This design was run with modified .lib files in place of the original ASAP7 PDK's. Gate delays, capacitances and power were changed (see the excerpt below), so these are not the results of the original ASAP7. The PDK's .lef, .gds and wire RC files are unchanged.

### config.mk
export PLATFORM = asap7
export DESIGN_NAME = sram_burst_counter
export DESIGN_NICKNAME = d
export VERILOG_FILES = /design/src/rtl/sram_cnt_pkg.sv /design/src/rtl/sram_ch_counter.sv /design/src/rtl/sram_burst_counter.sv
export SDC_FILE = /design/constraint.sdc
export NUM_CORES = 1
export LEC_CHECK = 0
export BC_NLDM_LIB_FILES = /design/modified/asap7sc7p5t_AO_RVT_FF_nldm_211120.lib /design/modified/asap7sc7p5t_INVBUF_RVT_FF_nldm_220122.lib /design/modified/asap7sc7p5t_OA_RVT_FF_nldm_211120.lib /design/modified/asap7sc7p5t_SIMPLE_RVT_FF_nldm_211120.lib /design/modified/asap7sc7p5t_SEQ_RVT_FF_nldm_220123.lib
export BUFFER_PORTS_ARGS = -buffer_cell BUFx4_ASAP7_75t_R
export CAP_MARGIN = 30
export CORE_UTILIZATION = 35
export CORNER = BC
export CTS_CLUSTER_SIZE = 24
export DETAILED_ROUTE_END_ITERATION = 6
export GPL_TIMING_DRIVEN = 0
export PLACE_DENSITY = 0.61
export SLEW_MARGIN = 20
export SYNTH_ARGS = -nofsm -noshare
export SYNTH_HDL_FRONTEND = slang
export SYNTH_SLANG_ARGS = --single-unit
export TNS_END_PERCENT = 50
### constraint.sdc
# times in ps, capacitances in fF
create_clock -name clk -period 310 [get_ports clk]
set_clock_uncertainty 20 [all_clocks]
set_input_delay 62 -clock clk [delete_from_list [all_inputs] [get_ports clk]]
set_output_delay 62 -clock clk [all_outputs]
set_load 2 [all_outputs]
### src/rtl/sram_cnt_pkg.sv
// sram_cnt_pkg
// Shared types, default widths and wrap arithmetic for the multi-channel
// SRAM burst counter.
// Contents:
//   sram_cnt_state_t : burst FSM state encoding (IDLE, RUN, DONE)
//   DEF_CNT_W        : default counter / address width
//   DEF_NUM_CH       : default number of channel counters
//   wrap_hit()       : true when the next step of a counter wraps
//   wrap_step()      : next counter value for one step
// Optional feature macro: SRAM_CNT_DOWN_EN (down counting via the dir argument)
// The helpers work on 32-bit values, so counter widths must stay below 32.
package sram_cnt_pkg;

  typedef enum logic [1:0] {IDLE, RUN, DONE} sram_cnt_state_t;

  localparam int DEF_CNT_W  = 7;
  localparam int DEF_NUM_CH = 4;

  // Effective modulus: a wrap value of 0 selects the full 2^cnt_w range.
  function automatic logic [31:0] wrap_mod(input logic [31:0] wrap_val,
                                           input int unsigned cnt_w);
    return (wrap_val == 32'd0) ? (32'd1 << cnt_w) : wrap_val;
  endfunction

  // A counter sitting at or above the modulus (wrap point lowered between
  // bursts) is treated as wrapping, so its first step lands back in range.
  function automatic logic wrap_hit(input logic [31:0] count,
                                    input logic [31:0] wrap_val,
                                    input int unsigned cnt_w,
                                    input logic        dir);
    logic [31:0] w;
    w = wrap_mod(wrap_val, cnt_w);
    if (dir)
      return (count == 32'd0) || (count >= w);
    else
      return (count >= w - 32'd1);
  endfunction

  function automatic logic [31:0] wrap_step(input logic [31:0] count,
                                            input logic [31:0] wrap_val,
                                            input int unsigned cnt_w,
                                            input logic        dir);
    logic [31:0] w;
    w = wrap_mod(wrap_val, cnt_w);
    if (wrap_hit(count, wrap_val, cnt_w, dir))
      return dir ? (w - 32'd1) : 32'd0;
    else
      return dir ? (count - 32'd1) : (count + 32'd1);
  endfunction

endpackage

### src/rtl/sram_ch_counter.sv
// sram_ch_counter
// One channel of the SRAM burst counter: a wrap counter with a programmable
// wrap point that advances only when stepped.
// Ports:
//   clk      : system clock, rising edge
//   rst      : asynchronous active-high reset, count -> 0
//   clear    : synchronous clear, count -> 0 (beats step)
//   step     : advance the counter by one at the next edge
//   dir      : (SRAM_CNT_DOWN_EN only) 1 = count down
//   wrap_val : wrap point, 0 = full 2^CNT_W range
//   count    : current counter value
//   wrap     : the next step from the current value wraps
// Optional feature macro: SRAM_CNT_DOWN_EN
module sram_ch_counter
  import sram_cnt_pkg::*;
#(
  parameter int CNT_W = DEF_CNT_W
) (
  input  logic             clk,
  input  logic             rst,
  input  logic             clear,
  input  logic             step,
`ifdef SRAM_CNT_DOWN_EN
  input  logic             dir,
`endif
  input  logic [CNT_W-1:0] wrap_val,
  output logic [CNT_W-1:0] count,
  output logic             wrap
);

  logic dir_i;

`ifdef SRAM_CNT_DOWN_EN
  assign dir_i = dir;
`else
  assign dir_i = 1'b0;
`endif

  // Wrap indication is independent of step so the parent can qualify it
  // with its own beat condition.
  assign wrap = wrap_hit(32'(count), 32'(wrap_val), CNT_W, dir_i);

  always_ff @(posedge clk or posedge rst) begin
    if (rst)
      count <= '0;
    else if (clear)
      count <= '0;
    else if (step)
      count <= CNT_W'(wrap_step(32'(count), 32'(wrap_val), CNT_W, dir_i));
  end

endmodule

### src/rtl/sram_burst_counter.sv
// sram_burst_counter
// NUM_CH independent SRAM address wrap counters. A burst FSM steps one
// selected channel for a requested number of beats; every channel keeps its
// pointer between bursts so each buffer resumes where it stopped.
// Ports:
//   clk, rst      : clock (rising edge), asynchronous active-high reset
//   clear         : synchronous clear of all counters, aborts any burst
//   start         : burst request, only looked at in IDLE
//   ch_sel        : channel to step, latched on an accepted start
//   wrap_val      : wrap point (0 = full range), latched on start
//   burst_len     : number of beats, latched on start (0 = immediate done)
//   dir           : (SRAM_CNT_DOWN_EN only) 1 = count down, latched on start
//   cnt_enable    : beat qualifier while running, low stalls the burst
//   busy          : high in RUN and DONE
//   done          : one-cycle pulse at the end of a burst
//   rollover_flag : the active channel wraps on this beat
//   count_out     : current value of the latched channel
//   active_ch     : latched channel index
//   ch_count      : all counters, channel i at [i*CNT_W +: CNT_W]
// Optional feature macro: SRAM_CNT_DOWN_EN
module sram_burst_counter
  import sram_cnt_pkg::*;
#(
  parameter  int CNT_W  = DEF_CNT_W,
  parameter  int NUM_CH = DEF_NUM_CH,
  localparam int CH_W   = $clog2(NUM_CH)
) (
  input  logic                    clk,
  input  logic                    rst,
  input  logic                    clear,
  input  logic                    start,
  input  logic [CH_W-1:0]         ch_sel,
  input  logic [CNT_W-1:0]        wrap_val,
  input  logic [CNT_W-1:0]        burst_len,
`ifdef SRAM_CNT_DOWN_EN
  input  logic                    dir,
`endif
  input  logic                    cnt_enable,
  output logic                    busy,
  output logic                    done,
  output logic                    rollover_flag,
  output logic [CNT_W-1:0]        count_out,
  output logic [CH_W-1:0]         active_ch,
  output logic [NUM_CH*CNT_W-1:0] ch_count
);

  sram_cnt_state_t  state, next_state;
  logic [CH_W-1:0]  ch_q;
  logic [CNT_W-1:0] wrap_q;
  logic [CNT_W-1:0] beats_left;
  logic             dir_q;
  logic             beat;
  logic             accept;

  logic [CNT_W-1:0] cnt_arr  [NUM_CH];
  logic [NUM_CH-1:0] wrap_arr;

  assign accept = (state == IDLE) && start && !clear;

  // A beat never lands in the same cycle as a clear; clear wins.
  assign beat = (state == RUN) && cnt_enable && !clear;

  // Next-state and status outputs.
  always_comb begin
    next_state = state;
    busy       = 1'b0;
    done       = 1'b0;
    case (state)
      IDLE: begin
        if (start)
          next_state = (burst_len == '0) ? DONE : RUN;
      end
      RUN: begin
        busy = 1'b1;
        if (cnt_enable && (beats_left == CNT_W'(1)))
          next_state = DONE;
      end
      DONE: begin
        busy       = 1'b1;
        done       = 1'b1;
        next_state = IDLE;
      end
      default: next_state = IDLE;
    endcase
    if (clear)
      next_state = IDLE;
  end

  always_ff @(posedge clk or posedge rst) begin
    if (rst)
      state <= IDLE;
    else
      state <= next_state;
  end

  // Burst context: channel, wrap point, direction and remaining beats.
  always_ff @(posedge clk or posedge rst) begin
    if (rst) begin
      ch_q       <= '0;
      wrap_q     <= '0;
      beats_left <= '0;
    end else if (clear) begin
      beats_left <= '0;
    end else if (accept) begin
      ch_q       <= ch_sel;
      wrap_q     <= wrap_val;
      beats_left <= burst_len;
    end else if (beat) begin
      beats_left <= beats_left - CNT_W'(1);
    end
  end

`ifdef SRAM_CNT_DOWN_EN
  always_ff @(posedge clk or posedge rst) begin
    if (rst)
      dir_q <= 1'b0;
    else if (accept)
      dir_q <= dir;
  end
`else
  assign dir_q = 1'b0;
`endif

  for (genvar i = 0; i < NUM_CH; i++) begin : g_ch
    sram_ch_counter #(
      .CNT_W(CNT_W)
    ) u_ch (
      .clk     (clk),
      .rst     (rst),
      .clear   (clear),
      .step    (beat && (ch_q == CH_W'(i))),
`ifdef SRAM_CNT_DOWN_EN
      .dir     (dir_q),
`endif
      .wrap_val(wrap_q),
      .count   (cnt_arr[i]),
      .wrap    (wrap_arr[i])
    );
    assign ch_count[i*CNT_W +: CNT_W] = cnt_arr[i];
  end

  assign active_ch     = ch_q;
  assign count_out     = cnt_arr[ch_q];
  assign rollover_flag = (state == RUN) && cnt_enable && wrap_arr[ch_q];

endmodule

### asap7_excerpts/config.mk
# Excerpt of asap7/config.mk
# The design's config.mk overrides what is set with ?=.
export DONT_USE_CELLS          = *x1p*_ASAP7* *xp*_ASAP7*
export DONT_USE_CELLS          += SDF* ICG*
export IO_PLACER_H             ?= M4
export IO_PLACER_V             ?= M5
export MIN_ROUTING_LAYER       ?= M2
export MIN_CLK_ROUTING_LAYER   ?= M4
export MAX_ROUTING_LAYER       ?= M7
### asap7_excerpts/tech.lef
# Excerpt of asap7/lef/asap7_tech_1x_201209.lef
LAYER M2
  TYPE ROUTING ;
  DIRECTION HORIZONTAL ;
  WIDTH 0.018 ;
  PITCH 0.045 0.036 ;
END M2
LAYER M3
  TYPE ROUTING ;
  DIRECTION VERTICAL ;
  PITCH 0.036 ;
  WIDTH 0.018 ;
END M3
LAYER M4
  TYPE ROUTING ;
  DIRECTION HORIZONTAL ;
  PITCH 0.048 ;
  WIDTH 0.024 ;
END M4
LAYER M5
  TYPE ROUTING ;
  DIRECTION VERTICAL ;
  PITCH 0.048 ;
  WIDTH 0.024 ;
END M5
LAYER M6
  TYPE ROUTING ;
  DIRECTION HORIZONTAL ;
  PITCH 0.064 ;
  WIDTH 0.032 ;
END M6
LAYER M7
  TYPE ROUTING ;
  DIRECTION VERTICAL ;
  PITCH 0.064 ;
  WIDTH 0.032 ;
  TYPE ROUTING ;
  DIRECTION VERTICAL ;
END M7
# Excerpt of asap7/lef/asap7sc7p5t_28_R_1x_220121a.lef
SITE asap7sc7p5t
  CLASS CORE ;
  SIZE 0.054 BY 0.270 ;
END asap7sc7p5t
### asap7_excerpts/setRC.tcl
# Excerpt of asap7/setRC.tcl
# Resistance in kohm and capacitance in fF, per um of wire. Final timing uses extracted values instead.
set_layer_rc -layer M2 -resistance 4.62311E-02 -capacitance 1.84542E-01
set_layer_rc -layer M3 -resistance 3.63251E-02 -capacitance 1.53955E-01
set_layer_rc -layer M4 -resistance 2.03083E-02 -capacitance 1.89434E-01
set_layer_rc -layer M5 -resistance 1.93005E-02 -capacitance 1.71593E-01
set_layer_rc -layer M6 -resistance 1.18619E-02 -capacitance 1.76146E-01
set_layer_rc -layer M7 -resistance 1.25311E-02 -capacitance 1.47030E-01
set_wire_rc -signal -resistance 3.23151E-02 -capacitance 1.73323E-01
set_wire_rc -clock -resistance 5.13971E-02 -capacitance 1.44549E-01
### asap7_excerpts/modified/cells.lib
/* modified .lib: these are not the original PDK's values */
/* An excerpt, not the whole library; the values are the modified ones that the flow read. It holds,
   for a selection of cell families, the type with the most total area after synthesis of the first
   run. It also covers part of the worst setup path after layout of the first run. Some of that
   path's arcs have their delay table, with only the index points near the path's slews and loads.
   Where several tables fit an arc's edges, the slowest sets its delay; tables that set no delay on
   this path are left out. Further tables are examples, with their first few index points only.
   Units and nominal conditions, the same in each file, are given once. Other cells, attributes and
   tables are omitted. */
/* /design/modified/asap7sc7p5t_AO_RVT_FF_nldm_211120.lib (modified) */
library (asap7sc7p5t_AO_RVT_FF_nldm_211120) {
  delay_model : table_lookup;
  capacitive_load_unit (1,ff);
  leakage_power_unit : "1pW";
  time_unit : "1ps";
  voltage_unit : "1V";
  input_threshold_pct_fall : 50;
  input_threshold_pct_rise : 50;
  nom_voltage : 0.77;
  output_threshold_pct_fall : 50;
  output_threshold_pct_rise : 50;
  slew_lower_threshold_pct_fall : 10;
  slew_lower_threshold_pct_rise : 10;
  slew_upper_threshold_pct_fall : 90;
  slew_upper_threshold_pct_rise : 90;
  lu_table_template (delay_template_7x7_x1) {
    variable_1 : input_net_transition;
    variable_2 : total_output_net_capacitance;
  }
  power_lut_template (power_template_7x7_x1) {
    variable_1 : input_transition_time;
    variable_2 : total_output_net_capacitance;
  }
  cell (AO21x1_ASAP7_75t_R) {
    area : 0.08748;
    leakage_power () {
      value : 106.62;
    }
    pin (Y) {
      direction : output;
      function : "(A1 * A2) + (B)";
      timing () {
        related_pin : "A2";
        timing_sense : positive_unate;
        timing_type : combinational;
        cell_fall (delay_template_7x7_x1) {
          index_1 ("10, 20");
          index_2 ("0.72, 1.44");
          values ( \
            "10.2774, 11.7694", \
            "12.0687, 13.5816" \
          );
        }
      }
      internal_power () {
        related_pin : "B";
        when : "(!A1 * !A2)";
        rise_power (power_template_7x7_x1) {
          index_1 ("5, 10, 20");
          index_2 ("0.72, 1.44, 2.88");
          values ( \
            "0.0921766, 0.096513, 0.100274", \
            "0.0877507, 0.091319, 0.0952114", \
            "0.0851592, 0.0883937, 0.0925044" \
          );
        }
      }
    }
    pin (A1) {
      direction : input;
      capacitance : 0.514607;
    }
    pin (A2) {
      direction : input;
      capacitance : 0.526364;
    }
    pin (B) {
      direction : input;
      capacitance : 0.526604;
    }
  }
}
/* /design/modified/asap7sc7p5t_INVBUF_RVT_FF_nldm_220122.lib (modified) */
library (asap7sc7p5t_INVBUF_RVT_FF_nldm_211120) {
  lu_table_template (delay_template_7x7_x1) {
    variable_1 : input_net_transition;
    variable_2 : total_output_net_capacitance;
  }
  cell (BUFx2_ASAP7_75t_R) {
    area : 0.0729;
    leakage_power () {
      value : 207.009;
    }
    pin (Y) {
      direction : output;
      function : "A";
    }
    pin (A) {
      direction : input;
      capacitance : 0.617435;
    }
  }
  cell (BUFx6f_ASAP7_75t_R) {
    area : 0.1458;
    pin (Y) {
      direction : output;
      function : "A";
      timing () {
        related_pin : "A";
        timing_sense : positive_unate;
        timing_type : combinational;
        cell_rise (delay_template_7x7_x1) {
          index_1 ("20, 40");
          index_2 ("5.76, 11.52");
          values ( \
            "11.2201, 13.1503", \
            "13.544, 15.5226" \
          );
        }
      }
    }
    pin (A) {
      direction : input;
      capacitance : 1.42648;
    }
  }
  cell (INVx1_ASAP7_75t_R) {
    area : 0.04374;
    leakage_power () {
      value : 42.0749;
    }
    pin (Y) {
      direction : output;
      function : "!A";
      timing () {
        related_pin : "A";
        timing_sense : negative_unate;
        timing_type : combinational;
        cell_rise (delay_template_7x7_x1) {
          index_1 ("5, 10");
          index_2 ("0.72, 1.44, 2.88");
          values ( \
            "2.88291, 3.9791, 6.12562", \
            "3.70332, 4.91255, 7.04939" \
          );
        }
      }
    }
    pin (A) {
      direction : input;
      capacitance : 0.526461;
    }
  }
}
/* /design/modified/asap7sc7p5t_OA_RVT_FF_nldm_211120.lib (modified) */
library (asap7sc7p5t_OA_RVT_FF_nldm_211120) {
  lu_table_template (delay_template_7x7_x1) {
    variable_1 : input_net_transition;
    variable_2 : total_output_net_capacitance;
  }
  power_lut_template (power_template_7x7_x1) {
    variable_1 : input_transition_time;
    variable_2 : total_output_net_capacitance;
  }
  cell (OA21x2_ASAP7_75t_R) {
    area : 0.10206;
    leakage_power () {
      value : 293.615;
    }
    pin (Y) {
      direction : output;
      function : "(A1 * B) + (A2 * B)";
      internal_power () {
        related_pin : "B";
        when : "(!A1 * A2)";
        rise_power (power_template_7x7_x1) {
          index_1 ("5, 10");
          index_2 ("1.44, 2.88, 5.76");
          values ( \
            "0.274164, 0.286852, 0.30099", \
            "0.266714, 0.27856, 0.29345" \
          );
        }
      }
    }
    pin (A1) {
      direction : input;
      capacitance : 0.674009;
    }
    pin (A2) {
      direction : input;
      capacitance : 0.706854;
    }
    pin (B) {
      direction : input;
      capacitance : 0.69359;
    }
  }
  cell (OAI21x1_ASAP7_75t_R) {
    area : 0.11664;
    pin (Y) {
      direction : output;
      function : "(!A1 * !A2) + (!B)";
      timing () {
        related_pin : "B";
        timing_sense : negative_unate;
        timing_type : combinational;
        when : "(!A1 * A2)";
        cell_fall (delay_template_7x7_x1) {
          index_1 ("5, 10");
          index_2 ("2.88, 5.76");
          values ( \
            "9.47534, 14.5444", \
            "10.699, 15.8026" \
          );
        }
      }
    }
    pin (A1) {
      direction : input;
      capacitance : 1.35074;
    }
    pin (A2) {
      direction : input;
      capacitance : 1.17602;
    }
    pin (B) {
      direction : input;
      capacitance : 1.50299;
    }
  }
}
/* /design/modified/asap7sc7p5t_SIMPLE_RVT_FF_nldm_211120.lib (modified) */
library (asap7sc7p5t_SIMPLE_RVT_FF_nldm_250407) {
  lu_table_template (delay_template_7x7) {
    variable_1 : input_net_transition;
    variable_2 : total_output_net_capacitance;
  }
  cell (AND3x1_ASAP7_75t_R) {
    area : 0.08748;
    cell_leakage_power : 104.461;
    leakage_power () {
      value : 104.461;
    }
    pin (Y) {
      direction : output;
      function : "(A * B * C)";
    }
    pin (A) {
      direction : input;
      capacitance : 0.75132;
    }
    pin (B) {
      direction : input;
      capacitance : 0.704314;
    }
    pin (C) {
      direction : input;
      capacitance : 0.74223;
    }
  }
  cell (AND5x2_ASAP7_75t_R) {
    area : 0.2916;
    pin (Y) {
      direction : output;
      function : "(A * B * C * D * E)";
      timing () {
        related_pin : "E";
        timing_sense : positive_unate;
        timing_type : combinational;
        cell_rise (delay_template_7x7) {
          index_1 ("5, 10");
          index_2 ("5.76, 11.52");
          values ( \
            "29.7972, 37.3392", \
            "30.4756, 38.0205" \
          );
        }
      }
    }
    pin (A) {
      direction : input;
      capacitance : 1.24962;
    }
    pin (B) {
      direction : input;
      capacitance : 1.19439;
    }
    pin (C) {
      direction : input;
      capacitance : 1.23095;
    }
    pin (D) {
      direction : input;
      capacitance : 1.19265;
    }
    pin (E) {
      direction : input;
      capacitance : 1.17918;
    }
  }
  cell (MAJx2_ASAP7_75t_R) {
    area : 0.13122;
    cell_leakage_power : 178.717;
    leakage_power () {
      value : 178.717;
    }
    pin (Y) {
      direction : output;
      function : "(A * B) + (A * C) + (B * C)";
      timing () {
        related_pin : "B";
        timing_sense : positive_unate;
        timing_type : combinational;
        when : "(!A * C)";
        cell_rise (delay_template_7x7) {
          index_1 ("10, 20");
          index_2 ("1.44, 2.88");
          values ( \
            "17.3973, 19.673", \
            "19.8919, 22.1519" \
          );
        }
      }
    }
    pin (A) {
      direction : input;
      capacitance : 0.646887;
    }
    pin (B) {
      direction : input;
      capacitance : 1.22569;
    }
    pin (C) {
      direction : input;
      capacitance : 1.05552;
    }
  }
  cell (NAND2x1_ASAP7_75t_R) {
    area : 0.08748;
    cell_leakage_power : 170.143;
    leakage_power () {
      value : 170.143;
    }
    pin (Y) {
      direction : output;
      function : "(!A) + (!B)";
      timing () {
        related_pin : "A";
        timing_sense : negative_unate;
        timing_type : combinational;
        cell_rise (delay_template_7x7) {
          index_1 ("5, 10");
          index_2 ("0.72, 1.44");
          values ( \
            "6.04885, 7.61062", \
            "7.3273, 8.8984" \
          );
        }
      }
    }
    pin (A) {
      direction : input;
      capacitance : 1.14372;
    }
    pin (B) {
      direction : input;
      capacitance : 1.14538;
    }
  }
  cell (NOR2x1_ASAP7_75t_R) {
    area : 0.08748;
    cell_leakage_power : 74.7728;
    leakage_power () {
      value : 74.7728;
    }
    pin (Y) {
      direction : output;
      function : "(!A * !B)";
      timing () {
        related_pin : "A";
        timing_sense : negative_unate;
        timing_type : combinational;
        cell_rise (delay_template_7x7) {
          index_1 ("5, 10, 20");
          index_2 ("0.72, 1.44");
          values ( \
            "4.87375, 6.23068", \
            "5.74918, 7.14942", \
            "6.87701, 8.54648" \
          );
        }
      }
    }
    pin (A) {
      direction : input;
      capacitance : 0.871552;
    }
    pin (B) {
      direction : input;
      capacitance : 0.883352;
    }
  }
  cell (OR2x2_ASAP7_75t_R) {
    area : 0.08748;
    cell_leakage_power : 266.998;
    leakage_power () {
      value : 266.998;
    }
    pin (Y) {
      direction : output;
      function : "(A) + (B)";
      timing () {
        related_pin : "A";
        timing_sense : positive_unate;
        timing_type : combinational;
        cell_rise (delay_template_7x7) {
          index_1 ("5, 10, 20");
          index_2 ("1.44, 2.88");
          values ( \
            "11.1413, 12.9784", \
            "12.3586, 14.191", \
            "14.653, 16.4853" \
          );
        }
      }
    }
    pin (A) {
      direction : input;
      capacitance : 0.568378;
    }
    pin (B) {
      direction : input;
      capacitance : 0.566322;
    }
  }
  cell (TIEHIx1_ASAP7_75t_R) {
    area : 0.04374;
    cell_leakage_power : 1.50483;
    leakage_power () {
      value : 1.50483;
    }
    pin (H) {
      direction : output;
      function : "1";
    }
  }
  cell (XNOR2x2_ASAP7_75t_R) {
    area : 0.16038;
    cell_leakage_power : 378.194;
    leakage_power () {
      value : 378.194;
    }
    pin (Y) {
      direction : output;
      function : "(A * B) + (!A * !B)";
      timing () {
        related_pin : "B";
        timing_sense : non_unate;
        timing_type : combinational;
        cell_rise (delay_template_7x7) {
          index_1 ("10, 20, 40");
          index_2 ("2.88, 5.76, 11.52");
          values ( \
            "12.2472, 14.3213, 18.2684", \
            "13.59, 15.6657, 19.6132", \
            "15.428, 17.5048, 21.4526" \
          );
        }
      }
    }
    pin (A) {
      direction : input;
      capacitance : 1.26622;
    }
    pin (B) {
      direction : input;
      capacitance : 1.18678;
    }
  }
}
/* /design/modified/asap7sc7p5t_SEQ_RVT_FF_nldm_220123.lib (modified) */
library (asap7sc7p5t_SEQ_RVT_FF_nldm_220123) {
  lu_table_template (delay_template_7x7) {
    variable_1 : input_net_transition;
    variable_2 : total_output_net_capacitance;
  }
  power_lut_template (passive_power_template_7x1) {
    variable_1 : input_transition_time;
  }
  cell (DFFASRHQNx1_ASAP7_75t_R) {
    area : 0.37908;
    leakage_power () {
      value : 291.727;
    }
    pin (QN) {
      direction : output;
      function : "IQN";
      timing () {
        related_pin : "CLK";
        timing_sense : non_unate;
        timing_type : rising_edge;
        cell_rise (delay_template_7x7) {
          index_1 ("5, 10, 20, 40");
          index_2 ("1.44, 2.88, 5.76");
          values ( \
            "36.0235, 41.2118, 49.8252", \
            "37.3809, 42.5717, 51.1834", \
            "39.7912, 44.9816, 53.5959", \
            "43.286, 48.4778, 57.0915" \
          );
        }
      }
    }
    pin (CLK) {
      direction : input;
      capacitance : 0.598751;
      internal_power () {
        when : "(!D * !RESETN * !SETN * !QN)";
        rise_power (passive_power_template_7x1) {
          index_1 ("5, 10, 20");
          values ( \
            "0.27429, 0.270321, 0.266477" \
          );
        }
      }
    }
    pin (D) {
      direction : input;
      capacitance : 0.741881;
    }
    pin (RESETN) {
      direction : input;
      capacitance : 0.955462;
    }
    pin (SETN) {
      direction : input;
      capacitance : 1.38571;
    }
    ff (IQN,IQNN) {
      clear : "!SETN";
      clocked_on : "CLK";
      next_state : "!D";
      preset : "!RESETN";
    }
  }
}
# results with the modified .lib
Word level (Yosys, flattened, before mapping) --
Index checks and enable logic that the tools add are counted.
Word-level totals: input port bits 21, bits in registers 46, output and inout port bits 40, logic and storage cells 89
Cells by class: bitwise operators 2, reduce and logical (&&, ||, !) cells 23, mux-type cells 36, $lt $le $gt $ge 6, add/subtract/negate cells 6, equality and inequality tests 8
Operators with widths (number):
- $ge 7x32->1 | 4
- $mux 7 | 17
- $sub 32x1->32 const B | 1
- $add 7x1->7 const B | 4
- $bmux 7 s2 | 1
- $logic_not 7->1 | 2
- $mux 1 | 11
- $logic_and 1x1->1 | 10
- $mux 2 | 4
- $mux 8 | 1
- $reduce_bool 2->1 | 4
- $eq 7x1->1 const B | 1
- $sub 7x1->7 const B | 1
- $eq 2x2->1 const B | 3
- $ne 3x3->1 const B | 2
- $eq 2x1->1 const B | 2
- $logic_not 2->1 | 2
- $pmux 2 s2 | 1
- $reduce_and 2->1 | 2
- $ge 3x3->1 const B | 1
- $lt 2x3->1 const B | 1
- $not 2->3 | 1
- $reduce_bool 3->1 | 1
- $bmux 1 s2 | 1
- 3 further kinds | 3

Logic depth before layout (Yosys ltp) --
Gate-level depths: netlist of the first run.
word-level depth 9, gate-level depth with buffers 10, depth with buffers taken out 8

By module --
Synthesis of the first run repeated with hierarchy kept, for this count alone.
Unflattened totals: cell total of the unflattened synthesis 499, area total of the unflattened synthesis 61.630 µm²
By module, submodules not included:
- sram_ch_counter | area each 10.498 µm², times used 4, cells each 84, seq. area each 2.654 µm²
- sram_burst_counter | area each 19.639 µm², times used 1, cells each 163, seq. area each 6.823 µm²

Worst setup path after synthesis of the first run --
OpenSTA, ideal clock, no wires.
path kind flip-flop to output port, from register wrap_q[1], to output port rollover_flag, setup slack 42.6 ps, buffers on the path 1, data arrival time 185.4 ps, data required time 228.0 ps, stages on the path, launching flop included 10, cell sequence DFFASRHQNx1 -> BUFx3 -> AND5x2 -> AND2x2 -> XNOR2x2 -> MAJx2 -> OAI21x1 -> AO21x1 -> AO21x1 -> OA211x2
Between the ends: word-level cells in the longest chain between the ends 7, elaborated cells between the ends (all ways) 10, those cells by class add/sub: 1; order compare: 4; mux: 3; reduce/logical: 2
RTL lines:
- start: declaration | RTL line sram_burst_counter.sv:49 | logic [CNT_W-1:0] wrap_q;
- start signal: assignment | RTL line sram_burst_counter.sv:106 | wrap_q <= wrap_val;
- $logic_not 7->1 | RTL line sram_cnt_pkg.sv:22 | return (wrap_val == 32'd0) ? (32'd1 << cnt_w) : wrap_val;
- $mux 8 (*) | RTL line sram_cnt_pkg.sv:22
- $sub 32x1->32 (*) | RTL line sram_cnt_pkg.sv:36 | return (count >= w - 32'd1);
- $ge 7x32->1 | RTL line sram_cnt_pkg.sv:36
- $bmux 1 s2 (*) | RTL line sram_burst_counter.sv:144 | assign rollover_flag = (state == RUN) && cnt_enable && wrap_arr[ch_q];
- $mux 1 (implied by the code) (*) | RTL line sram_burst_counter.sv:144
- $logic_and 1x1->1 (*) | RTL line sram_burst_counter.sv:144
- end: declaration | RTL line sram_burst_counter.sv:41 | output logic rollover_flag,
Mark *: on every way between the ends. The rest lies on a longest branch, timed or not. The select of a mux whose other input is x is not followed.

Worst setup path after layout of the first run --
from register wrap_q[0], to output port rollover_flag
The elaborated chain is that of the path after synthesis.

The excerpt's cells in the synthesized netlist of the first run --
Cells by type:
- DFFASRHQNx1 | number 46, area of all instances 17.438 µm²
- AO21x1 | number 36, area of all instances 3.149 µm²
- OA21x2 | number 29, area of all instances 2.960 µm²
- XNOR2x2 | number 18, area of all instances 2.887 µm²
- AND3x1 | number 24, area of all instances 2.100 µm²
- INVx1 | number 46, area of all instances 2.012 µm²
- NAND2x1 | number 22, area of all instances 1.925 µm²
- NOR2x1 | number 22, area of all instances 1.925 µm²
- OR2x2 | number 18, area of all instances 1.575 µm²
- BUFx2 | number 19, area of all instances 1.385 µm²
- OAI21x1 | number 9, area of all instances 1.050 µm²
- MAJx2 | number 5, area of all instances 0.656 µm²
- BUFx6f | number 3, area of all instances 0.437 µm²
- AND5x2 | number 1, area of all instances 0.292 µm²
- TIEHIx1 | number 1, area of all instances 0.044 µm²
- other types (23) | number 125, area of all instances 13.778 µm²
- total | number 424, area of all instances 53.611 µm²

Slew, load and delay along the final worst setup path of the first run --
Extracted parasitics: loads include the wires, and delays are computed at the effective capacitance, not at the whole load.
Launch: path kind flip-flop to output port, clock arrival at the launching flip-flop 29.2 ps
Arc by arc:
- DFFASRHQNx1 | pins CLK to QN, edge in and out rise to rise, wire delay to the input 0.0 ps, input slew 15.5 ps, fanout 2, output load 2.37 fF, cell delay 42.0 ps
- BUFx6f | pins A to Y, edge in and out rise to rise, wire delay to the input 0.2 ps, input slew 21.8 ps, fanout 10, output load 8.45 fF, cell delay 11.7 ps
- AND5x2 | pins E to Y, edge in and out rise to rise, wire delay to the input 1.2 ps, input slew 9.5 ps, fanout 5, output load 5.48 fF, cell delay 29.7 ps
- AND2x4 | pins A to Y, edge in and out rise to rise, wire delay to the input 0.7 ps, input slew 20.6 ps, fanout 6, output load 6.11 fF, cell delay 15.7 ps
- XNOR2x2 | pins B to Y, edge in and out rise to rise, wire delay to the input 1.4 ps, input slew 12.5 ps, fanout 6, output load 6.44 fF, cell delay 14.8 ps
- MAJx2 | pins B to Y, edge in and out rise to rise, wire delay to the input 0.6 ps, input slew 12.8 ps, fanout 1, output load 1.57 fF, cell delay 18.3 ps
- OAI21x1 | pins B to Y, edge in and out rise to fall, wire delay to the input 0.1 ps, input slew 8.9 ps, fanout 3, output load 2.93 fF, cell delay 10.4 ps
- AO21x1 | pins A2 to Y, edge in and out fall to fall, wire delay to the input 0.6 ps, input slew 15.7 ps, fanout 1, output load 0.59 fF, cell delay 11.0 ps
- AO21x1 | pins B to Y, edge in and out fall to fall, wire delay to the input 0.0 ps, input slew 4.9 ps, fanout 1, output load 0.78 fF, cell delay 10.4 ps
- OA211x2 | pins C to Y, edge in and out fall to fall, wire delay to the input 0.1 ps, input slew 5.3 ps, fanout 1, output load 2.07 fF, cell delay 24.7 ps
- BUFx6f | pins A to Y, edge in and out fall to fall, wire delay to the input 0.4 ps, input slew 11.4 ps, fanout 1, output load 2.21 fF, cell delay 8.8 ps
At the end point: data arrival time 232.2 ps, data required time 228.0 ps, setup slack -4.2 ps

# results with the modified .lib
==> flow_summary.yaml, run 1 <==
flow_run:
  drv_cap: 0
timing:
  max_freq_mhz: 3180
  finalHoldViolations: 0
  fin_crit_sh: 1.01
  slew_headroom: 0.682
  fin_setup_tns_ps: -4.22
  rsz0062_at_grt: "yes"
  tightest_slew_ps: 102
  setup_viol: 1
  slew_violations: 0
  fin_crit_ps: 314
  holdWs_ps: 24.7
  layout_setup_ws_ps: -4.22
worst_setup_path:
  crit_chain: "BUFx6f > AND5x2 > AND2x4 > XNOR2x2 > MAJx2 > OAI21x1 > AO21x1 > AO21x1 > OA211x2 > BUFx6f"
  path_max_fanout: 10
  critical_path_class: "flip-flop to output port"
  reg2reg_depth: 8
  max_stage_delay_ps: 42
  crit_path_end_kind: "output port"
  critPathRequiredTime_ps: 228
  crit_path_top_delay_cell: "DFFASRHQNx1"
  crit_cells: 10
  start_kind: "flip-flop"
  path_buf_inv: 2
  crit_arrival_ps: 232
  path_delay_family: "compound AO/OA/AOI/OAI gates"
cells_and_area:
  utilization: 0.443
  nFillCells: 816
  diodes: 0
  drive_above_1_share: 0.422
  nets: 567
  area_delta_synth_final_pct: 23.7
global_routing:
  grt_pass1_wl_um: 1970
  grt_pass1_vias: 3967
  overflow: 0
  grt_start_max_net_pins: 26
  grt_use_total: 0.0731
die:
  die_width_um: 14.4
  core_um2: 150
  rows: 45
  fp.dieH_um: 14.4
  io_pins: 61
  start_util: 0.358
  die-area_um2: 207
synthesis:
  synthFlopType: "DFFASRHQNx1"
  synth_area_per_cell_um2: 0.126
  synth.distinct_cells: 38
  synth.area.top_cells: "DFFASRHQNx1 33%, AO21x1 5.9%, OA21x2 5.5%, XNOR2x2 5.4%, AND3x1 3.9%"
  async_reset_ff_frac: 1.00
  syn-cell-area_um2: 53.6
  synth_common_cells: "46 x DFFASRHQNx1, 46 x INVx1, 36 x AO21x1"
  ys_seq_area_frac: 0.325
  yosysTopAreaCellShare: 0.325
  ys_warn_count: 1
  syn_inst: 424
  ys_ff_latch: 46
  synth_top_area_cell: "DFFASRHQNx1"
clocking:
  cts.clk_slew.worst_paths_ps: 16
  tritoncts: "built"
  clock_latency_ps: 29
  htree_levels: 2
  clock_path_buffers: 2
  clockRootBuffer: "BUFx4"
  clock_sinks: 46
  cts_hold_buf: 0
  cts_buffers: 5
routing:
  drt_pass1_iterations: 3
  wirelength_um: 1250
  vias: 4370
  drt_iter0_drc: 87
  drc: 0
  viasPerCell: 6.86
  drt-wirelength-per-cell_um: 1.96
  drtAntennaViolNets: 0
placed_design:
  gp_congestion: 0.560
  dp.final_hpwl_um: 997
  port_buffers: 60
  post-place-ws_ps: 18.0
power:
  powerDensity_nw_per_um2: 10200
  power.leakage_nw: 81.1
  total_power_mw: 0.674
  ir_worst_vdd_mv: 2.83
status:
  status: "finished with violations"
  violations: "setup timing"
worst_hold_path:
  hold_path_depth: 2
  worstHoldPathType: "primary input to flip-flop"
-- timing repair --
item,CTS,global route
pin swaps,8,5
resized for setup,2,1
setup buffers,9,0
setup endpoints to repair,1,1
-- per-stage QoR --
step	cell area, um2	std cells
detailed placement	64.6	620
CTS	66.3	637
floorplan	55.6	469
finish	66.3	637
global placement	64.3	619
global route	66.3	637
-- cell type report --
class	count	area (um2)	share of cell area
multi-input cells	305	31.9	0.482
flip-flops and latches	46	17.4	0.263
repair buffers	70	7.28	0.110
well taps	90	2.62	0.0396
plain buffers	26	2.23	0.0336
inverters	46	2.01	0.0303
tie cells	46	2.01	0.0303
clock buffers	7	0.700	0.0106
clock inverters	1	0.0875	0.00132
-- flip-flops by register name, indices dropped and copies added (netlist names) --
register,count
active_ch,2
wrap_q,7
g_ch.u_ch.count,28
state,2
beats_left,7
-- layer usage --
metal / vias to the layer above / track usage / routed length, um / part of all wire
M7: - / 0 / 0 / 0
M6: 0 / 0 / 0 / 0
M5: 0 / 0.0144 / 27 / 0.022
M4: 39 / 0.0201 / 110 / 0.088
M3: 238 / 0.149 / 612 / 0.49
M2: 2430 / 0.171 / 496 / 0.40
M1: 1663 / - / - / -
-- where the power goes --
part           leakage, nW  switching (mW)  internal (mW)  total, mW
Clock                 1.30          0.0830         0.0532      0.136
Sequential            7.41          0.0220          0.142      0.164
Combinational         72.3           0.178          0.196      0.374
Total                 81.1           0.283          0.391      0.674
-- cell usage in the layout (no fill, tap or decap), drive strengths merged, types with 9 or more instances in the layout --
cell       instances
AND2              26
AND3              28
AO21              36
AOI21             10
BUF              103
DFFASRHQN         46
INV               47
NAND2             22
NOR2              22
OA21              29
OA211             16
OAI21              9
OR2               18
OR3               19
OR4               10
TIEHI             46
XNOR2             18
-- logic make-up (layout without fill, tap and decap cells) --
| kind of cell | Yosys count | after routing | synth area share |
|---|---|---|---|
| AOI/OAI and AO/OA | 119 | 119 | 0.238 |
| xor gates and xnor gates | 23 | 23 | 0.0688 |
| adders and majority gates | 5 | 5 | 0.0122 |
| buffers and inverters | 72 | 150 | 0.0791 |
| DFF | 46 | 46 | 0.325 |
| other | 1 | 46 | 0.000816 |
| and+or+nand+nor | 158 | 158 | 0.275 |
-- worst paths after layout --
path	startpoint	to	slack, ps
setup / recovery	wrap_q[0]$_DFFE_PP0P_	rollover_flag	-4
hold / removal	wrap_val[3]	wrap_q[3]$_DFFE_PP0P_	25
setup reg to reg	state[0]$_DFFE_PP0P_	g_ch[1].u_ch.count[6]$_DFFE_PP0P_	64
hold reg to reg	state[0]$_DFFE_PP0P_	state[1]$_DFFE_PP0P_	25
max in group asynchronous	rst	g_ch[3].u_ch.count[2]$_DFFE_PP0P_	188
min in group asynchronous	rst	wrap_q[6]$_DFFE_PP0P_	34
Note: power is estimated with default switching activity, not from simulation.
==> run 2, diff against run 1 <==
--- a/config.mk
+++ b/config.mk
@@ -14,6 +14,7 @@
 export DETAILED_ROUTE_END_ITERATION = 6
 export GPL_TIMING_DRIVEN = 0
 export PLACE_DENSITY = 0.61
+export REMOVE_ABC_BUFFERS = 1
 export SLEW_MARGIN = 20
 export SYNTH_ARGS = -nofsm -noshare
 export SYNTH_HDL_FRONTEND = slang
# results with the modified .lib
==> flow_summary.yaml, run 2 (synthesized netlist as in run 1, its figures left out) <==
status:
  status: "finished with violations"
  violations: "setup timing"
cells_and_area:
  final_cell_mix: "64 x BUFx4, 46 x INVx1, 46 x DFFASRHQNx1, 46 x TIEHIx1, 36 x AO21x1"
  regMostFlops: "g_ch.u_ch.count"
  nets: 548
  reg_top3: "g_ch.u_ch.count x28, beats_left x7, wrap_q x7"
  layout_commonest_cell: "BUFx4"
  nFillCells: 834
  area_delta_synth_final_pct: 20.9
  multi_input_area_um2: 31.9
  regArea_um2: 17.4
  diodes: 0
  largest_reg_flops: 28
  drive_above_1_share: 0.402
timing:
  slew_violations: 0
  rsz0062_at_grt: "yes"
  fin_crit_ps: 321
  setup_viol: 1
  max_freq_mhz: 3110
  layout_setup_ws_ps: -11.4
  finalHoldViolations: 0
  fin_setup_tns_ps: -11.4
  fin_crit_sh: 1.04
  tightest_slew_ps: 178
  holdWs_ps: 24.0
  slew_headroom: 0.444
clocking:
  cts_buffers: 5
  tritoncts: "built"
  cts_hold_buf: 0
  htree_levels: 2
  clock_latency_ps: 30
  cts.clk_slew.worst_paths_ps: 15
  clockRootBuffer: "BUFx4"
  clock_sinks: 46
  clock_path_buffers: 2
worst_setup_path:
  crit_arrival_ps: 239
  critPathRequiredTime_ps: 228
  reg2reg_depth: 7
  crit_path_frequent_cell: "OA211x2"
  r2r-start: "active_ch[0]$_DFFE_PP0P_"
  rrSetupSlack_ps: 23
  path_delay_family: "compound AO/OA/AOI/OAI gates"
  r2r-end: "g_ch[2].u_ch.count[6]$_DFFE_PP0P_"
  path_max_fanout: 7
  max_stage_delay_ps: 39
  critical_path_class: "flip-flop to output port"
  crit_path_top_delay_cell: "DFFASRHQNx1"
  crit_chain: "BUFx3 > BUFx6f > AO21x1 > OA211x2 > AO221x1 > OA211x2 > OA33x2 > MAJx2 > NOR2x1 > OA211x2 > BUFx6f"
  start_kind: "flip-flop"
  path_buf_inv: 3
  crit_path_end_kind: "output port"
die:
  start_util: 0.358
  core_um2: 150
  fp.dieH_um: 14.4
  io_pins: 61
  die-area_um2: 207
  die_width_um: 14.4
  rows: 45
worst_hold_path:
  hold_path_depth: 2
  worstHoldPathType: "primary input to flip-flop"
  holdPathEnd: "beats_left[5]$_DFFE_PP0P_"
  hold_start: "clear"
placed_design:
  port_buffers: 60
  dp.final_hpwl_um: 932
  gp_congestion: 0.548
routing:
  wl_m4_um: 109
  m2_length_um: 516
  drt_pass1_iterations: 4
  drt_iter0_drc: 149
  drt-wirelength-per-cell_um: 2.02
  wl_m3_um: 598
  wirelength_um: 1250
  drtAntennaViolNets: 0
  drc: 0
  viasPerCell: 6.90
  vias: 4262
power:
  power.leakage_nw: 76.9
  powerDensity_nw_per_um2: 10600
  ir_worst_vdd_mv: 3.27
global_routing:
  grt_pass1_wl_um: 1960
  grt_start_max_net_pins: 34
  grt_pass1_vias: 3797
  overflow: 0
  grt_use_total: 0.0736
flow_run:
  drv_cap: 0
## run 2: cell types whose count changed in the layout (fill, tap and decap cells not counted)
| cell | before | now |
|---|---|---|
| AND2x2 | 22 | 23 |
| AND2x4 | 4 | 3 |
| BUFx2 | 20 | 0 |
| BUFx3 | 11 | 14 |
| BUFx6f | 4 | 3 |
| INVx4 | 1 | 0 |
## run 2: power by group
group | total [mW] | switching [mW] | internal [mW]
registers | 0.184 | 0.0418 | 0.142
logic | 0.355 | 0.158 | 0.197
clock network | 0.147 | 0.0835 | 0.0632
total | 0.686 | 0.283 | 0.403
## run 2: routing by layer
| metal | up-vias | track usage | part of all wire |
|---|---|---|---|
| M2 | 2363 | 0.177 | 0.41 |
| M3 | 247 | 0.144 | 0.48 |
| M1 | 1625 | - | - |
| M7 | - | 0 | 0 |
| M6 | 0 | 0 | 0 |
| M4 | 27 | 0.0216 | 0.087 |
| M5 | 0 | 0.0160 | 0.019 |
## run 2: area by class of cell
| type | instances | area share |
|---|---|---|
| Timing Repair Buffer | 77 | 0.123 |
| Clock buffer | 8 | 0.0133 |
| Tie cell | 46 | 0.0310 |
| Sequential cell | 46 | 0.269 |
| Tap cell | 90 | 0.0405 |
| Multi-Input combinational cell | 305 | 0.492 |
| Inverter | 46 | 0.0310 |
## run 2: timing repair
action / 4_1_cts / 5_1_grt
setup buffers: 15 / 1
pin swaps: 3 / 2
gates resized for setup: 2 / 0
endpoints found under the setup margin: 1 / 1
## run 2: worst reg2reg max path: stages (launching register included)
cell and delay [ps]:
DFFASRHQNx1 108, INVx1 33, OR3x2 26, AO21x1 16, OR3x1 25, OR4x1 26
XNOR2x2 12, AND2x4 10
## run 2: through the flow
stage          worst slack, ps  std cells  cell area, um2  utilization  total power [mW]
3_5_place_dp              1.05        594            62.4        0.417             0.508
5_1_grt                  -17.4        618            64.8        0.433             0.711
6_report                 -11.4        618            64.8        0.433             0.686
3_3_place_gp              2.12        593            62.1        0.415             0.504
4_1_cts                  -13.8        617            64.7        0.433             0.685
2_1_floorplan             24.9        443            53.3            -             0.435
## run 2: worst max path at each step
stage,from,end,slack [ps],cells after the start
floorplan,wrap_q[2]$_DFFE_PP0P_,rollover_flag,25,8
global placement,wrap_q[2]$_DFFE_PP0P_,rollover_flag,2,9
global route,wrap_q[1]$_DFFE_PP0P_,rollover_flag,-17,10
CTS,wrap_q[1]$_DFFE_PP0P_,rollover_flag,-14,11
finish,wrap_q[1]$_DFFE_PP0P_,rollover_flag,-11,11
detailed placement,wrap_q[2]$_DFFE_PP0P_,rollover_flag,1,9
==> run 3, diff against run 2 <==
--- a/config.mk
+++ b/config.mk
@@ -5,6 +5,7 @@
 export SDC_FILE = /design/constraint.sdc
 export NUM_CORES = 1
 export LEC_CHECK = 0
+export ABC_AREA = 1
 export BC_NLDM_LIB_FILES = /design/modified/asap7sc7p5t_AO_RVT_FF_nldm_211120.lib /design/modified/asap7sc7p5t_INVBUF_RVT_FF_nldm_220122.lib /design/modified/asap7sc7p5t_OA_RVT_FF_nldm_211120.lib /design/modified/asap7sc7p5t_SIMPLE_RVT_FF_nldm_211120.lib /design/modified/asap7sc7p5t_SEQ_RVT_FF_nldm_220123.lib
 export BUFFER_PORTS_ARGS = -buffer_cell BUFx4_ASAP7_75t_R
 export CAP_MARGIN = 30
@@ -12,9 +13,8 @@
 export CORNER = BC
 export CTS_CLUSTER_SIZE = 24
 export DETAILED_ROUTE_END_ITERATION = 6
-export GPL_TIMING_DRIVEN = 0
+export GPL_TIMING_DRIVEN = 1
 export PLACE_DENSITY = 0.61
-export REMOVE_ABC_BUFFERS = 1
 export SLEW_MARGIN = 20
 export SYNTH_ARGS = -nofsm -noshare
 export SYNTH_HDL_FRONTEND = slang
# results with the modified .lib
==> flow_summary.yaml, run 3 <==
status:
  status: "completed"
timing:
  rsz0062_at_grt: "no"
  fin_crit_ps: 293
  slew_headroom: 0.795
  slew_violations: 0
  finalHoldViolations: 0
  fin_setup_tns_ps: 0
  setup_viol: 0
  holdWs_ps: 14.1
  max_freq_mhz: 3410
  tightest_slew_ps: 65.6
  fin_crit_sh: 0.946
worst_setup_path:
  crit_arrival_ps: 211
  critical_path_class: "flip-flop to output port"
  crit_path_end_kind: "output port"
  path_max_fanout: 9
  start_kind: "flip-flop"
  critPathRequiredTime_ps: 228
die:
  fp.dieH_um: 14.9
  start_util: 0.357
  die-area_um2: 222
  io_pins: 61
  rows: 47
  die_width_um: 14.9
  core_um2: 163
placed_design:
  place_inst: 659
  port_buffers: 60
  gp_congestion: 0.547
  dp.final_hpwl_um: 1050
  placed_area_um2: 68.7
synthesis:
  ys_seq_area_frac: 0.300
  yosysTopAreaCellShare: 0.300
  async_reset_ff_frac: 1.00
  synthSimpleGateAreaFrac: 0.294
  ys_ff_latch: 46
  synth.distinct_cells: 31
  synth_xor_area_frac: 0.130
  ys_warn_count: 1
  synth_most_common_cell: "NOR2x1"
  syn-cell-area_um2: 58.1
  synth_top_area_cell: "DFFASRHQNx1"
  synthAdderAreaFrac: 0
  synth.area.top_cells: "DFFASRHQNx1 30%, NOR2x1 14%, XOR2x2 13%, AOI21x1 9.0%, INVx1 7.0%"
  synthFlopType: "DFFASRHQNx1"
  synth_common_cells: "94 x NOR2x1, 93 x INVx1, 46 x DFFASRHQNx1, 46 x XOR2x2, 45 x AOI21x1"
  syn_inst: 465
  synth_area_per_cell_um2: 0.125
  synth_comb_area_leader: "simple AND/OR/NAND/NOR gates"
  synth_compound_area_frac: 0.187
clocking:
  clockRootBuffer: "BUFx4"
  cts_buffers: 5
  clock_path_buffers: 2
  htree_levels: 2
  cts.clk_slew.worst_paths_ps: 16
  tritoncts: "built"
  clock_sinks: 46
  cts_hold_buf: 0
  postCtsSetupRepairBufs: 0
  cts_resized: 0
  clock_latency_ps: 30
power:
  pwr-share-clk: 0.088
  powerDensity_nw_per_um2: 22600
  switching_share: 0.512
  p_int_mw: 0.766
  p_comb_frac: 0.704
  p_sw_mw: 0.803
  p_seq_frac: 0.208
  ir_worst_vdd_mv: 5.10
  total_power_mw: 1.57
  power.leakage_nw: 71.4
cells_and_area:
  reg_top3: "g_ch.u_ch.count x28, beats_left x7, wrap_q x7"
  final_cell_mix: "94 x NOR2x1, 93 x INVx1, 65 x BUFx4"
  layout_commonest_cell: "NOR2x1"
  stdcell_area_um2: 69.5
  largest_reg_flops: 28
  regMostFlops: "g_ch.u_ch.count"
  final_cells: 667
  diodes: 0
  nets: 593
  area_delta_synth_final_pct: 19.5
  drive_above_1_share: 0.267
routing:
  drt-wirelength-per-cell_um: 1.87
  wirelength_um: 1250
  drtAntennaViolNets: 0
  viasPerCell: 6.18
  vias: 4122
  drt_pass1_iterations: 3
  drt_iter0_drc: 68
  drc: 0
flow_run:
  drv_cap: 0
global_routing:
  grt_start_max_net_pins: 26
  grt_use_total: 0.0705
  grt_pass1_vias: 3873
  grt_pass1_wl_um: 1980
  overflow: 0
worst_hold_path:
  worstHoldPathType: "primary input to asynchronous set/reset pin"
## run 3: cell types whose count changed after synthesis, moves of 11 or more
cell and delta:
AOI21x1 +35, AO21x1 -21, OA211x2 -16, BUFx2 -15, OR2x2 -18, OR3x1 -16, OA21x2 -22, INVx1 +47
NOR3x1 +11, XNOR2x2 -17, AND2x2 -12, XOR2x2 +41, NOR2x1 +72
## run 3: area by class of cell
cell class	instances	area [um2]
clock inverters	2	0.204
repair buffers	62	6.53
inverters	99	4.46
fillers	844	93.6
multi-input cells	312	35.5
tie cells	46	2.01
clock buffers	6	0.627
well taps	94	2.74
flip-flops and latches	46	17.4
## run 3: kinds of logic (layout without fill, tap and decap cells)
logic type                after synthesis  in the layout
other                                   1             46
xor gates and xnor gates               47             47
DFF                                    46             46
and+or+nand+nor                       175            175
buffers and inverters                 106            169
AOI/OAI and AO/OA                      90             90
## run 3: worst paths after layout
check	start	endpoint	slack (ps)	cells past startpoint
min in group clk	beats_left[5]$_DFFE_PP0P_	beats_left[5]$_DFFE_PP0P_	20	3
setup reg to reg	wrap_q[0]$_DFFE_PP0P_	g_ch[3].u_ch.count[4]$_DFFE_PP0P_	93	10
setup / recovery	wrap_q[0]$_DFFE_PP0P_	rollover_flag	17	10
max in group asynchronous	rst	g_ch[3].u_ch.count[0]$_DFFE_PP0P_	219	3
hold reg to reg	beats_left[5]$_DFFE_PP0P_	beats_left[5]$_DFFE_PP0P_	20	3
hold / removal	rst	state[0]$_DFFE_PP0P_	14	2
## run 3: layer usage
| metal | share of wire | wire length (um) | GRT usage | vias up |
|---|---|---|---|---|
| M1 | - | - | - | 1611 |
| M2 | 0.40 | 503 | 0.160 | 2296 |
| M5 | 0.024 | 30 | 0.0174 | 0 |
| M7 | 0 | 0 | 0 | - |
| M3 | 0.51 | 641 | 0.146 | 176 |
| M4 | 0.059 | 74 | 0.0178 | 39 |
| M6 | 0 | 0 | 0 | 0 |
## run 3: power by group through the flow
stage          combinational (mW)  sequential [mW]  clock (mW)
4_1_cts                      1.11            0.328       0.142
3_5_place_dp                 1.11            0.331           0
3_3_place_gp                 1.10            0.330           0
6_report                     1.10            0.326       0.139
2_1_floorplan               0.949            0.304           0
5_1_grt                      1.16            0.334       0.149
## run 3: through the flow
step	setup slack, ps	util
final	16.9	0.426
after global routing	8.57	0.426
after floorplan	81.6	-
after detailed placement	50.4	0.421
after CTS	16.1	0.426
after global placement	53.7	0.419
## run 3: worst max-delay path, stage by stage, from the launching register on
cell and delay (ps):
DFFASRHQNx1 63, NAND2x2 19, NOR3x1 16, XOR2x2 20, XOR2x2 14, NOR2x1 5, NAND3x1 12, AOI21x1 6
NOR2x1 6, AOI21x1 5, BUFx4 12
